===== src/rtl/adder_operand_queue.sv =====
// adder_operand_queue: first-word-fall-through FIFO of operand pairs feeding adder_top.
module adder_operand_queue #(
  parameter int WIDTH = 32,
  parameter int DEPTH = 8,
  parameter int CNT_W = $clog2(DEPTH) + 1
) (
  input  logic             clk,
  input  logic             rst,
  input  logic             in_valid,
  output logic             in_ready,
  input  logic [WIDTH:0]   in_A,
  input  logic [WIDTH:0]   in_B,
  output logic [WIDTH:0]   data_A,
  output logic [WIDTH:0]   data_B,
  output logic             out_valid,
  input  logic             out_ready,
  output logic [CNT_W-1:0] count,
  output logic             full,
  output logic             empty,
  output logic             overflow
);
  localparam int PW = $clog2(DEPTH);
  logic [WIDTH:0]   mem_a_q [DEPTH];
  logic [WIDTH:0]   mem_b_q [DEPTH];
  logic [PW-1:0]    rd_ptr_q, rd_ptr_d, wr_ptr_q, wr_ptr_d;
  logic [CNT_W-1:0] count_q, count_d;
  logic             overflow_q, overflow_d;
  logic             push, pop;
  assign full      = count_q == CNT_W'(DEPTH);
  assign empty     = count_q == '0;
  assign in_ready  = !full;
  assign out_valid = !empty;
  assign count     = count_q;
  assign overflow  = overflow_q;
  assign push      = in_valid & in_ready;
  assign pop       = out_valid & out_ready;
  // Empty queue drives zeros so the adder never sees a stale pair.
  assign data_A    = out_valid ? mem_a_q[rd_ptr_q] : '0;
  assign data_B    = out_valid ? mem_b_q[rd_ptr_q] : '0;
  always_comb begin
    wr_ptr_d   = push ? wr_ptr_q + PW'(1) : wr_ptr_q;
    rd_ptr_d   = pop ? rd_ptr_q + PW'(1) : rd_ptr_q;
    count_d    = count_q + CNT_W'(push) - CNT_W'(pop);
    overflow_d = overflow_q | (in_valid & ~in_ready);
  end
  always_ff @(posedge clk) begin
    if (rst) begin
      rd_ptr_q   <= '0;
      wr_ptr_q   <= '0;
      count_q    <= '0;
      overflow_q <= 1'b0;
    end else begin
      rd_ptr_q   <= rd_ptr_d;
      wr_ptr_q   <= wr_ptr_d;
      count_q    <= count_d;
      overflow_q <= overflow_d;
    end
  end
  always_ff @(posedge clk) begin
    if (push && !rst) begin
      mem_a_q[wr_ptr_q] <= in_A;
      mem_b_q[wr_ptr_q] <= in_B;
    end
  end
endmodule


===== config.mk =====
export PLATFORM = asap7
export DESIGN_NAME = adder_operand_queue
export DESIGN_NICKNAME = d
export VERILOG_FILES = /design/src/rtl/adder_operand_queue.sv
export SDC_FILE = /design/constraint.sdc
export NUM_CORES = 1
export LEC_CHECK = 0
export BUFFER_PORTS_ARGS = -buffer_cell BUFx2_ASAP7_75t_R
export CORE_ASPECT_RATIO = 0.6
export CORE_MARGIN = 2
export CORE_UTILIZATION = 62
export CORNER = TC
export DETAILED_ROUTE_END_ITERATION = 7
export PLACE_DENSITY = 0.82
export SLEW_MARGIN = 10
export SYNTH_ARGS = -nofsm -noshare
export SYNTH_HDL_FRONTEND = slang
export SYNTH_SLANG_ARGS = --single-unit

===== constraint.sdc =====
# times in ps, capacitances in fF
create_clock -name clk -period 420 [get_ports clk]
set_input_delay 21 -clock clk [delete_from_list [all_inputs] [get_ports clk]]
set_output_delay 21 -clock clk [all_outputs]
set_load 2 [all_outputs]

=== Word-level counts from Yosys, hierarchy flattened ===
Memory sizes are Yosys's and may differ from the RTL's. A register that Yosys moved wholly into a read port is not among the register bits.
Cells that the tools add are included.

* Logic and storage cells: 28
* Memory bits (writable): 528
* Input port bits: 70
* Memories: 2
* Register bits: 11
* Output and inout port bits: 75

* $add $sub $neg: 4
* Multiplexer cells: 8
* Bitwise gates (word level): 4
* Eq/ne operators: 1
* Reductions and logical operators: 5

{| class="wikitable"
|+ Memories
! memory !! words !! width !! read ports !! clocked after memory_dff !! write ports !! RTL line !! source
|-
| mem_a_q || 8 || 33 || 1 || 1 || 1 || 23 || <nowiki>logic [WIDTH:0] mem_a_q [DEPTH];</nowiki>
|-
| mem_b_q || 8 || 33 || 1 || 1 || 1 || 24 || <nowiki>logic [WIDTH:0] mem_b_q [DEPTH];</nowiki>
|}

{| class="wikitable"
|+ Operator list
! cell !! number
|-
| $mux W33 || 2
|-
| $mux W3 || 4
|-
| $add A3 B1 Y3 const B || 2
|-
| $add A4 B1 Y4 || 1
|-
| $eq A4 B4 Y1 const B || 1
|-
| $logic_not A4 Y1 || 1
|-
| $sub A4 B1 Y4 || 1
|-
| $and A1 B1 Y1 || 3
|-
| $logic_not A1 Y1 || 3
|-
| $mux W1 || 2
|-
| $logic_and A1 B1 Y1 || 1
|-
| $or A1 B1 Y1 || 1
|}

=== Longest topological paths before layout ===
Gate-level depths: netlist of the first run.

* Depth after elaboration: 6
* Mapped depth: 10
* Mapped depth without buffers: 7

=== Worst setup path before layout of the first run ===
OpenSTA, ideal clock, no wires.

* Path kind: reg2reg
* From: reg count_q[2], in the netlist count[2]
* To: reg count_q[2], in the netlist count[2]
* Setup slack: 92.4 ps
* Arrival: 310.4 ps
* Data required time: 402.8 ps
* Path buffers: 2
* Stages on the path, launching flop included: 10
* Clock period less this slack: 327.6 ps
* Path through: DFFHQNx1 > AND2x4 > AO31x2 > BUFx12f > BUFx2 > AND3x1 > FAx1 > XNOR2x2 > XNOR2x2 > AND2x2

* Longest elaborated chain between the ends: 5

{| class="wikitable"
|+ Ends and longest elaborated chain
! element !! RTL line !! source
|-
| start: declaration || 26 || <nowiki>logic [CNT_W-1:0] count_q, count_d;</nowiki>
|-
| start signal: assignment || 55 || <nowiki>count_q <= count_d;</nowiki>
|-
| $eq A4 B4 Y1 || 29 || <nowiki>assign full = count_q == CNT_W'(DEPTH);</nowiki>
|-
| $logic_not A1 Y1 || 31 || <nowiki>assign in_ready = !full;</nowiki>
|-
| $and A1 B1 Y1 || 35 || <nowiki>assign push = in_valid & in_ready;</nowiki>
|-
| $add A4 B1 Y4 || 43 || <nowiki>count_d = count_q + CNT_W'(push) - CNT_W'(pop);</nowiki>
|-
| $sub A4 B1 Y4 * || 43 ||
|}

Every way passes the cells marked *; elsewhere a longest branch is shown, timed or not.
A chain may end at the register's enable or synchronous reset.

==> impl_metrics.tcl, run 1 <==
set metrics [dict create \
    outcome "finished with violations" \
    violations "setup timing" \
    synth_top_cell_by_area "DFFHQNx1" \
    start_kind "register" \
    grt_pass1_vias 27516 \
    slew_viol_final 0 \
    h-tree-depth 1 \
    routed_wl_mm 9.933 \
    dp_slack_ps 69.93 \
    drive_gt1_share_pct 39.62 \
    post_dp_cell_area_um2 388.8 \
    synthFlopType "DFFHQNx1" \
    clkTransAtPathRegs_ps 19 \
    setup_viol 19 \
    cts_tree "built" \
    switching_share_pct 31.88 \
    die_w_um 36.60 \
    period_minus_slack_ps 457.7 \
    start_util_pct 63.45 \
    fin_nets 3463 \
    seq_area_um2 158.2 \
    netlist.area_leader.share_pct 39.97 \
    syn-instance-count 3240 \
    synth-seq-cells 542 \
    power.leakage_nw 386.7 \
    power.switching_w 0.002094 \
    clkPwrFrac_pct 16.2 \
    dp_hpwl_mm 5.555 \
    synth_nets 3311 \
    path_class "register to output port" \
    grt_pass1_wl_mm 15.01 \
    cp-end-kind "output port" \
    layout_setup_ws_ps -37.66 \
    p_seq_share_pct 41.3 \
    die_area_um2 862.4 \
    drt-vias-per-instance 8.534 \
    required_ps 399 \
    ys.warnings.count 1 \
    ys_seq_area_share_pct 39.97 \
    postSynthAreaPerCell_um2 0.1220 \
    dr.first_iter.drc_count 784 \
    synth.distinct_cells 37 \
    worstMarginPinSlew_ps 303.5 \
    drc 0 \
    final_area_um2 419.8 \
    finish.utilization_pct 67.36 \
    comb_power_share_pct 42.5 \
    syn_to_final_growth_pct 6.170 \
    fin_crit_sh_pct 109.0 \
    cp_max_fo 89 \
    p_int_w 0.004472 \
    die_h_um 23.56 \
    cap_violations 0 \
    ant_nets 0 \
    clock_latency_ps 105 \
    numCtsBuffers 27 \
    place.gp.congestion 0.5802 \
    max_slew_margin_pct 5.145 \
    grt-ovfl-total 0 \
    rows 71 \
    peakVddDrop_mv 6.556 \
    fillers 3095 \
    cts_sinks 542 \
    clk_path_buf_depth 3 \
    cts_root_buffer "BUFx8" \
    synth_most_common_cell "DFFHQNx1" \
    power_w 0.006566 \
    grt_usage_pct 13.12 \
    diodes 0 \
    power_density_mw_per_mm2 15640 \
    netlist_top_cells_count "DFFHQNx1 (542), INVx1 (536), OA21x2 (463)" \
    coreArea_um2 623.2 \
    mappedNetlistArea_um2 395.4 \
    drt_first_pass_iters 7 \
    rsz0062_at_grt "true" \
    ys_async_sr_fraction_pct 0 \
    multi_input_area_um2 185.8 \
    io_pins 145 \
    post_drt_wl_per_cell_um 2.768 \
    skew_ps 15.14 \
    report.final.hold_viol_count 0 \
    synth_area_leaders "DFFHQNx1 (40%), OA21x2 (12%), OR4x1 (6.8%)" \
    whs_ps 3.505 \
    port-buffer-count 144 \
    fmax_mhz 2185 \
    grt_start_max_net_pins 105 \
    min_path_type "primary input to register" \
    worst_ep_arrival_time_ps 437 \
    num_vias 30621 \
]
-- worst max-delay path: stages, from the launching register on --
cell      delay (ps)
DFFHQNx3          76
BUFx12f           28
BUFx16f           29
AND2x2            52
AO21x1            27
AOI22x1           14
OA211x2           32
BUFx2             22
-- cell usage in the layout, fill, tap and decap left out, drive strengths merged, types with 2 or more instances in the layout --
cell type / count
INV: 547
DFFHQN: 542
BUF: 473
OA21: 463
AO21: 266
OR4: 265
AND2: 207
OR3: 206
OA211: 134
AND3: 75
NAND2: 71
OAI21: 70
AOI22: 66
XNOR2: 4
NOR2: 4
NOR3: 4
XOR2: 2
AO31: 2
CKINVDC: 2
-- power groups by stage --
| stage | combinational, W | sequential (W) | clock (W) |
|---|---|---|---|
| after floorplan | 0.00233 | 0.00272 | 0 |
| after global placement | 0.00261 | 0.00276 | 0 |
| after detailed placement | 0.00264 | 0.00277 | 0 |
| after CTS | 0.00271 | 0.00271 | 0.00106 |
| after global routing | 0.00290 | 0.00273 | 0.00110 |
| final | 0.00279 | 0.00271 | 0.00107 |
-- metal layers --
metal	vias to the layer above	global-route usage [%]	routed length (um)
M7	-	0	0
M6	0	0	7
M5	4	1.520	202
M4	224	3.897	1782
M3	2995	25.77	4530
M2	16185	32.63	3410
M1	11213	-	-
-- cell families after synthesis --
family	synth area share, %
adders and majority gates	0.05163
AOI/OAI and AO/OA	26.71
xor gates and xnor gates	0.2434
DFF	39.97
and+or+nand+nor	19.60
buffers and inverters	13.42
-- layout make-up --
type	instances	area share [%]
multi-input combinational	1846	44.25
sequential	542	37.69
timing repair buffer	433	8.367
inverter	542	5.741
clock buffer	40	2.515
tap	178	1.236
clock inverter	7	0.1980
-- stage by stage --
| step | setup TNS [ps] | std cells |
|---|---|---|
| global route | -543.6 | 3588 |
| detailed placement | 0 | 3314 |
| CTS | 0 | 3581 |
| global placement | 0 | 3314 |
| finish | -418.2 | 3588 |
| floorplan | 0 | 3240 |
-- sequential cells by signal, summed over array words and instances (netlist names), named ones only --
signal / flops
mem_b_q: 264
overflow: 1
wr_ptr_q: 3
rd_ptr_q: 3
count: 4
mem_a_q: 264
-- path summary, 6_finish.rpt --
check             slack, ps           start              to  cells after the start
setup / recovery        -38        register      data_B[30]                      7
hold / removal            4         in_B[7]   mem_b_q[4][7]                      5
setup reg to reg         28        count[1]   mem_a_q[7][9]                      6
hold reg to reg          68  mem_b_q[1][12]  mem_b_q[1][12]                      2
-- what timing repair did --
action | in CTS | in global routing
pin swaps | 1 | 8
resized for setup | 11 | 52
setup buffers | 6 | 5
endpoints found under the hold margin | 541 | 1
hold buffers | 214 | 1
gates cloned | 0 | 1
endpoints found under the setup margin | 66 | 57
No activity file was read; power rests on OpenSTA's default activity.
==> run 2, diff against run 1 <==
--- a/config.mk
+++ b/config.mk
@@ -6,12 +6,14 @@
 export NUM_CORES = 1
 export LEC_CHECK = 0
 export BUFFER_PORTS_ARGS = -buffer_cell BUFx2_ASAP7_75t_R
-export CORE_ASPECT_RATIO = 0.6
+export CORE_ASPECT_RATIO = 0.75
 export CORE_MARGIN = 2
-export CORE_UTILIZATION = 62
+export CORE_UTILIZATION = 63
 export CORNER = TC
+export CTS_BUF_LIST = BUFx4_ASAP7_75t_R BUFx8_ASAP7_75t_R
 export DETAILED_ROUTE_END_ITERATION = 7
-export PLACE_DENSITY = 0.82
+export GPL_TIMING_DRIVEN = 1
+export PLACE_DENSITY = 0.84
 export SLEW_MARGIN = 10
 export SYNTH_ARGS = -nofsm -noshare
 export SYNTH_HDL_FRONTEND = slang
==> impl_metrics.tcl, run 2 (synthesized netlist as in run 1, its figures left out) <==
set metrics [dict create \
    diodes 0 \
    drt_first_pass_iters 4 \
    peakVddDrop_mv 5.895 \
    dr.first_iter.drc_count 810 \
    grt_pass1_vias 27459 \
    layout_setup_ws_ps -20.77 \
    num_vias 30836 \
    syn_to_final_growth_pct 8.116 \
    start_kind "register" \
    r2r_slack_ps -3 \
    min_path_type "primary input to register" \
    numCtsBuffers 60 \
    cp_max_fo 53 \
    violations "setup timing" \
    start_util_pct 64.28 \
    slew_viol_final 0 \
    outcome "finished with violations" \
    clkTransAtPathRegs_ps 16 \
    rows 79 \
    coreArea_um2 615.1 \
    die_area_um2 846.1 \
    cts_root_buffer "BUFx8" \
    whs_ps 4.737 \
    setup_viol 15 \
    port-buffer-count 144 \
    drive_gt1_share_pct 40.20 \
    cts_tree "built" \
    clock_latency_ps 93 \
    fmax_mhz 2269 \
    routed_wl_mm 9.839 \
    max_slew_margin_pct 22.83 \
    power_density_mw_per_mm2 15940 \
    final_common_cell "DFFHQNx1" \
    die_h_um 25.70 \
    skew_ps 6.514 \
    io_pins 145 \
    h-tree-depth 2 \
    cp-end-kind "output port" \
    power.leakage_nw 395.0 \
    final_cell_mix "DFFHQNx1 (538), INVx1 (536), OA21x2 (463), BUFx2 (324), OR4x1 (265)" \
    fin_nets 3474 \
    power_w 0.006815 \
    fin_crit_sh_pct 104.9 \
    period_minus_slack_ps 440.8 \
    clk_path_buf_depth 3 \
    drc 0 \
    die_w_um 32.93 \
    dp_hpwl_mm 5.276 \
    worstMarginPinSlew_ps 246.9 \
    drt-vias-per-instance 8.457 \
    grt_start_max_net_pins 168 \
    post_drt_wl_per_cell_um 2.699 \
    cts_sinks 542 \
    worst_ep_arrival_time_ps 420 \
    grt-ovfl-total 0 \
    path_class "register to output port" \
    rsz0062_at_grt "true" \
    grt_usage_pct 13.11 \
    required_ps 399 \
    place.gp.congestion 0.5643 \
    grt_pass1_wl_mm 14.74 \
    report.final.hold_viol_count 0 \
    cap_violations 0 \
    ant_nets 0 \
]
## run 2: changes by cell type in the layout (fill, tap and decap cells not counted), sizes merged
cell     previous run  this run
BUF               473       514
CKINVDC             2         1
INV               547       545
## run 2: where the power goes
part	total (W)	leakage (nW)	internal [W]	switching (W)
logic	0.00284	250	0.00156	0.00129
registers	0.00272	123	0.00244	0.000281
clock network	0.00125	21.2	0.000709	0.000541
total	0.00682	395	0.00471	0.00211
## run 2: final cells by class
class / count / area [um2]
timing repair buffer: 410 / 35.90
clock buffer: 104 / 15.79
fill: 2900 / 187.6
multi-input combinational: 1846 / 187.3
inverter: 542 / 23.97
tap: 198 / 5.774
sequential: 542 / 158.2
timing repair inverter: 1 / 0.08748
clock inverter: 3 / 0.4520
## run 2: repair_timing
action                                  4_1_cts  5_1_grt
cloned                                        0        8
hold buffers                                194        1
setup buffers                                 0        9
pin swaps                                     0       25
hold endpoints to repair                    538        1
endpoints found under the setup margin       44       65
gates resized for setup                       6       93
## run 2: final timing paths
check,start,depth (start not counted),endpoint
worst max-delay path,register,4,data_B[27]
worst min-delay path,in_A[9],4,mem_a_q[1][9]
worst max register to register,wr_ptr_q[1],5,wr_ptr_q[2]
worst min register to register,mem_a_q[1][22],2,mem_a_q[1][22]
## run 2: per-stage QoR
stage / cells / setup slack, ps / utilization (%) / instance area (um2) / TNS (ps)
global route: 3646 / -12.00 / 69.50 / 427.5 / -190.1
floorplan: 3240 / 92.39 / - / 395.4 / 0
detailed placement: 3326 / 82.03 / 63.27 / 389.2 / 0
global placement: 3326 / 84.45 / 63.27 / 389.2 / 0
finish: 3646 / -20.77 / 69.50 / 427.5 / -233.7
CTS: 3627 / -2.761 / 68.24 / 419.7 / -10.55
## run 2: routing by layer
layer  track usage, %  up-vias  wire length, um
M2              32.41    16360             3274
M5              2.132        6              241
M1                  -    11261                -
M3              25.54     2948             4588
M6                  0        0                1
M4              3.921      261             1734
M7                  0        -                0
## run 2: worst max-delay path, cell delays in order (launching register included)
cell and delay, ps:
DFFHQNx3 79, BUFx4f 48, OA211x2 88, OA211x2 37, BUFx6f 20
==> run 3, diff against run 2 <==
--- a/config.mk
+++ b/config.mk
@@ -5,15 +5,16 @@
 export SDC_FILE = /design/constraint.sdc
 export NUM_CORES = 1
 export LEC_CHECK = 0
+export ABC_CLOCK_PERIOD_IN_PS = 420
 export BUFFER_PORTS_ARGS = -buffer_cell BUFx2_ASAP7_75t_R
 export CORE_ASPECT_RATIO = 0.75
 export CORE_MARGIN = 2
-export CORE_UTILIZATION = 63
+export CORE_UTILIZATION = 55
 export CORNER = TC
 export CTS_BUF_LIST = BUFx4_ASAP7_75t_R BUFx8_ASAP7_75t_R
 export DETAILED_ROUTE_END_ITERATION = 7
 export GPL_TIMING_DRIVEN = 1
-export PLACE_DENSITY = 0.84
+export PLACE_DENSITY = 0.75
 export SLEW_MARGIN = 10
 export SYNTH_ARGS = -nofsm -noshare
 export SYNTH_HDL_FRONTEND = slang
==> impl_metrics.tcl, run 3 (synthesized netlist as in run 1, its figures left out) <==
set metrics [dict create \
    post_drt_wl_per_cell_um 2.773 \
    route.m3.wl_mm 4.625 \
    layout_setup_ws_ps -31.06 \
    power_density_mw_per_mm2 16010 \
    cts_sinks 542 \
    die_h_um 27.22 \
    peakVddDrop_mv 6.618 \
    r2r_slack_ps 55 \
    grt_usage_pct 12.21 \
    diodes 0 \
    drive_gt1_share_pct 39.94 \
    place.gp.congestion 0.5449 \
    power.leakage_nw 388.6 \
    h-tree-depth 2 \
    grt_pass1_vias 27328 \
    fmax_mhz 2217 \
    start_kind "register" \
    m4_length_mm 1.529 \
    worst_ep_arrival_time_ps 430 \
    setup_viol 27 \
    syn_to_final_growth_pct 7.158 \
    io_pins 145 \
    min_path_type "primary input to register" \
    start_util_pct 55.78 \
    placed_cells 3341 \
    outcome "finished with violations" \
    fin_crit_sh_pct 107.4 \
    period_minus_slack_ps 451.1 \
    numCtsBuffers 61 \
    grt-ovfl-total 0 \
    report.final.hold_viol_count 0 \
    finish.utilization_pct 59.77 \
    cap_violations 0 \
    required_ps 399 \
    clock_latency_ps 93 \
    final_area_um2 423.7 \
    cts_root_buffer "BUFx8" \
    die_w_um 34.96 \
    grt_start_max_net_pins 149 \
    final_cells 3641 \
    slew_viol_final 0 \
    max_slew_margin_pct 28.78 \
    drt_first_pass_iters 4 \
    cp_max_fo 93 \
    routed_wl_mm 10.10 \
    cts_tree "built" \
    final_common_cell "INVx1" \
    fin_nets 3451 \
    port-buffer-count 144 \
    rows 85 \
    worstMarginPinSlew_ps 227.9 \
    final_cell_mix "INVx1 (536), DFFHQNx1 (535), OA21x2 (463), BUFx2 (320), OR4x1 (265)" \
    dr.first_iter.drc_count 697 \
    die_area_um2 951.5 \
    path_class "register to output port" \
    num_vias 30774 \
    coreArea_um2 708.9 \
    clkTransAtPathRegs_ps 16 \
    rsz0062_at_grt "true" \
    grt_pass1_wl_mm 15.13 \
    skew_ps 6.407 \
    drc 0 \
    wirelength_m2_mm 3.714 \
    post_dp_cell_area_um2 389.9 \
    cp-end-kind "output port" \
    dp_hpwl_mm 5.278 \
    drt-vias-per-instance 8.452 \
    fillers 3612 \
    ant_nets 0 \
    violations "setup timing" \
    clk_path_buf_depth 3 \
]
## run 3: cell count changes in the layout (fill, tap and decap cells not counted), sizes merged
| cell | delta |
|---|---|
| CKINVDC | -1 |
| BUF | -21 |
| INV | +2 |
## run 3: area by class of cell
type                            instances  area, um2  share of cell area [%]
Tap cell                              213      6.211                   1.466
Sequential cell                       542      158.2                   37.34
Clock inverter                          5     0.3062                 0.07227
Inverter                              542      23.91                   5.644
Multi-Input combinational cell       1846      185.2                   43.72
Clock buffer                          106      16.80                   3.964
Timing Repair Buffer                  387      33.01                   7.791
## run 3: metal layers
metal  vias to the layer above  global-route usage, %  part of all wire [%]
M6                           2                      0                     0
M3                        2687                  23.81                    46
M2                       16573                  30.26                    37
M7                           -                      0                     0
M5                           6                  1.791                   2.2
M4                         288                  3.482                    15
M1                       11218                      -                     -
## run 3: what timing repair did
item,in CTS,in global routing
hold buffers,179,0
endpoints found under the setup margin,36,66
cloned,1,2
setup buffers,2,5
gates resized for setup,13,34
pin swaps,0,9
hold endpoints to repair,539,0
## run 3: critical path, cell delays in order, from the launching register on
cell and delay, ps:
DFFHQNx3 82, BUFx10 44, OA211x2 88, OA211x2 34, BUFx2 24
## run 3: final timing paths
| check | startpoint | depth (start not counted) | endpoint |
|---|---|---|---|
| max | register | 4 | data_B[18] |
| min | in_B[12] | 5 | mem_b_q[0][12] |
| max reg2reg | count[1] | 6 | mem_a_q[6][7] |
| min reg2reg | rd_ptr_q[1] | 2 | register |
## run 3: stage by stage
step	setup TNS, ps	total power [W]	hold slack (ps)	setup slack, ps
after floorplan	0	0.005051	15.71	92.39
after global placement	0	0.005374	46.59	81.15
after detailed placement	0	0.005406	47.69	73.70
after CTS	-9.778	0.006720	0.4392	-3.379
after global routing	-726.2	0.006973	1.137	-41.81
final	-382.4	0.006785	7.313	-31.06
## run 3: where the power goes
part,internal (W),switching [W],leakage [nW]
registers,0.00244,0.000270,124
logic,0.00149,0.00127,242
clock network,0.000759,0.000547,22.7
total,0.00469,0.00209,389
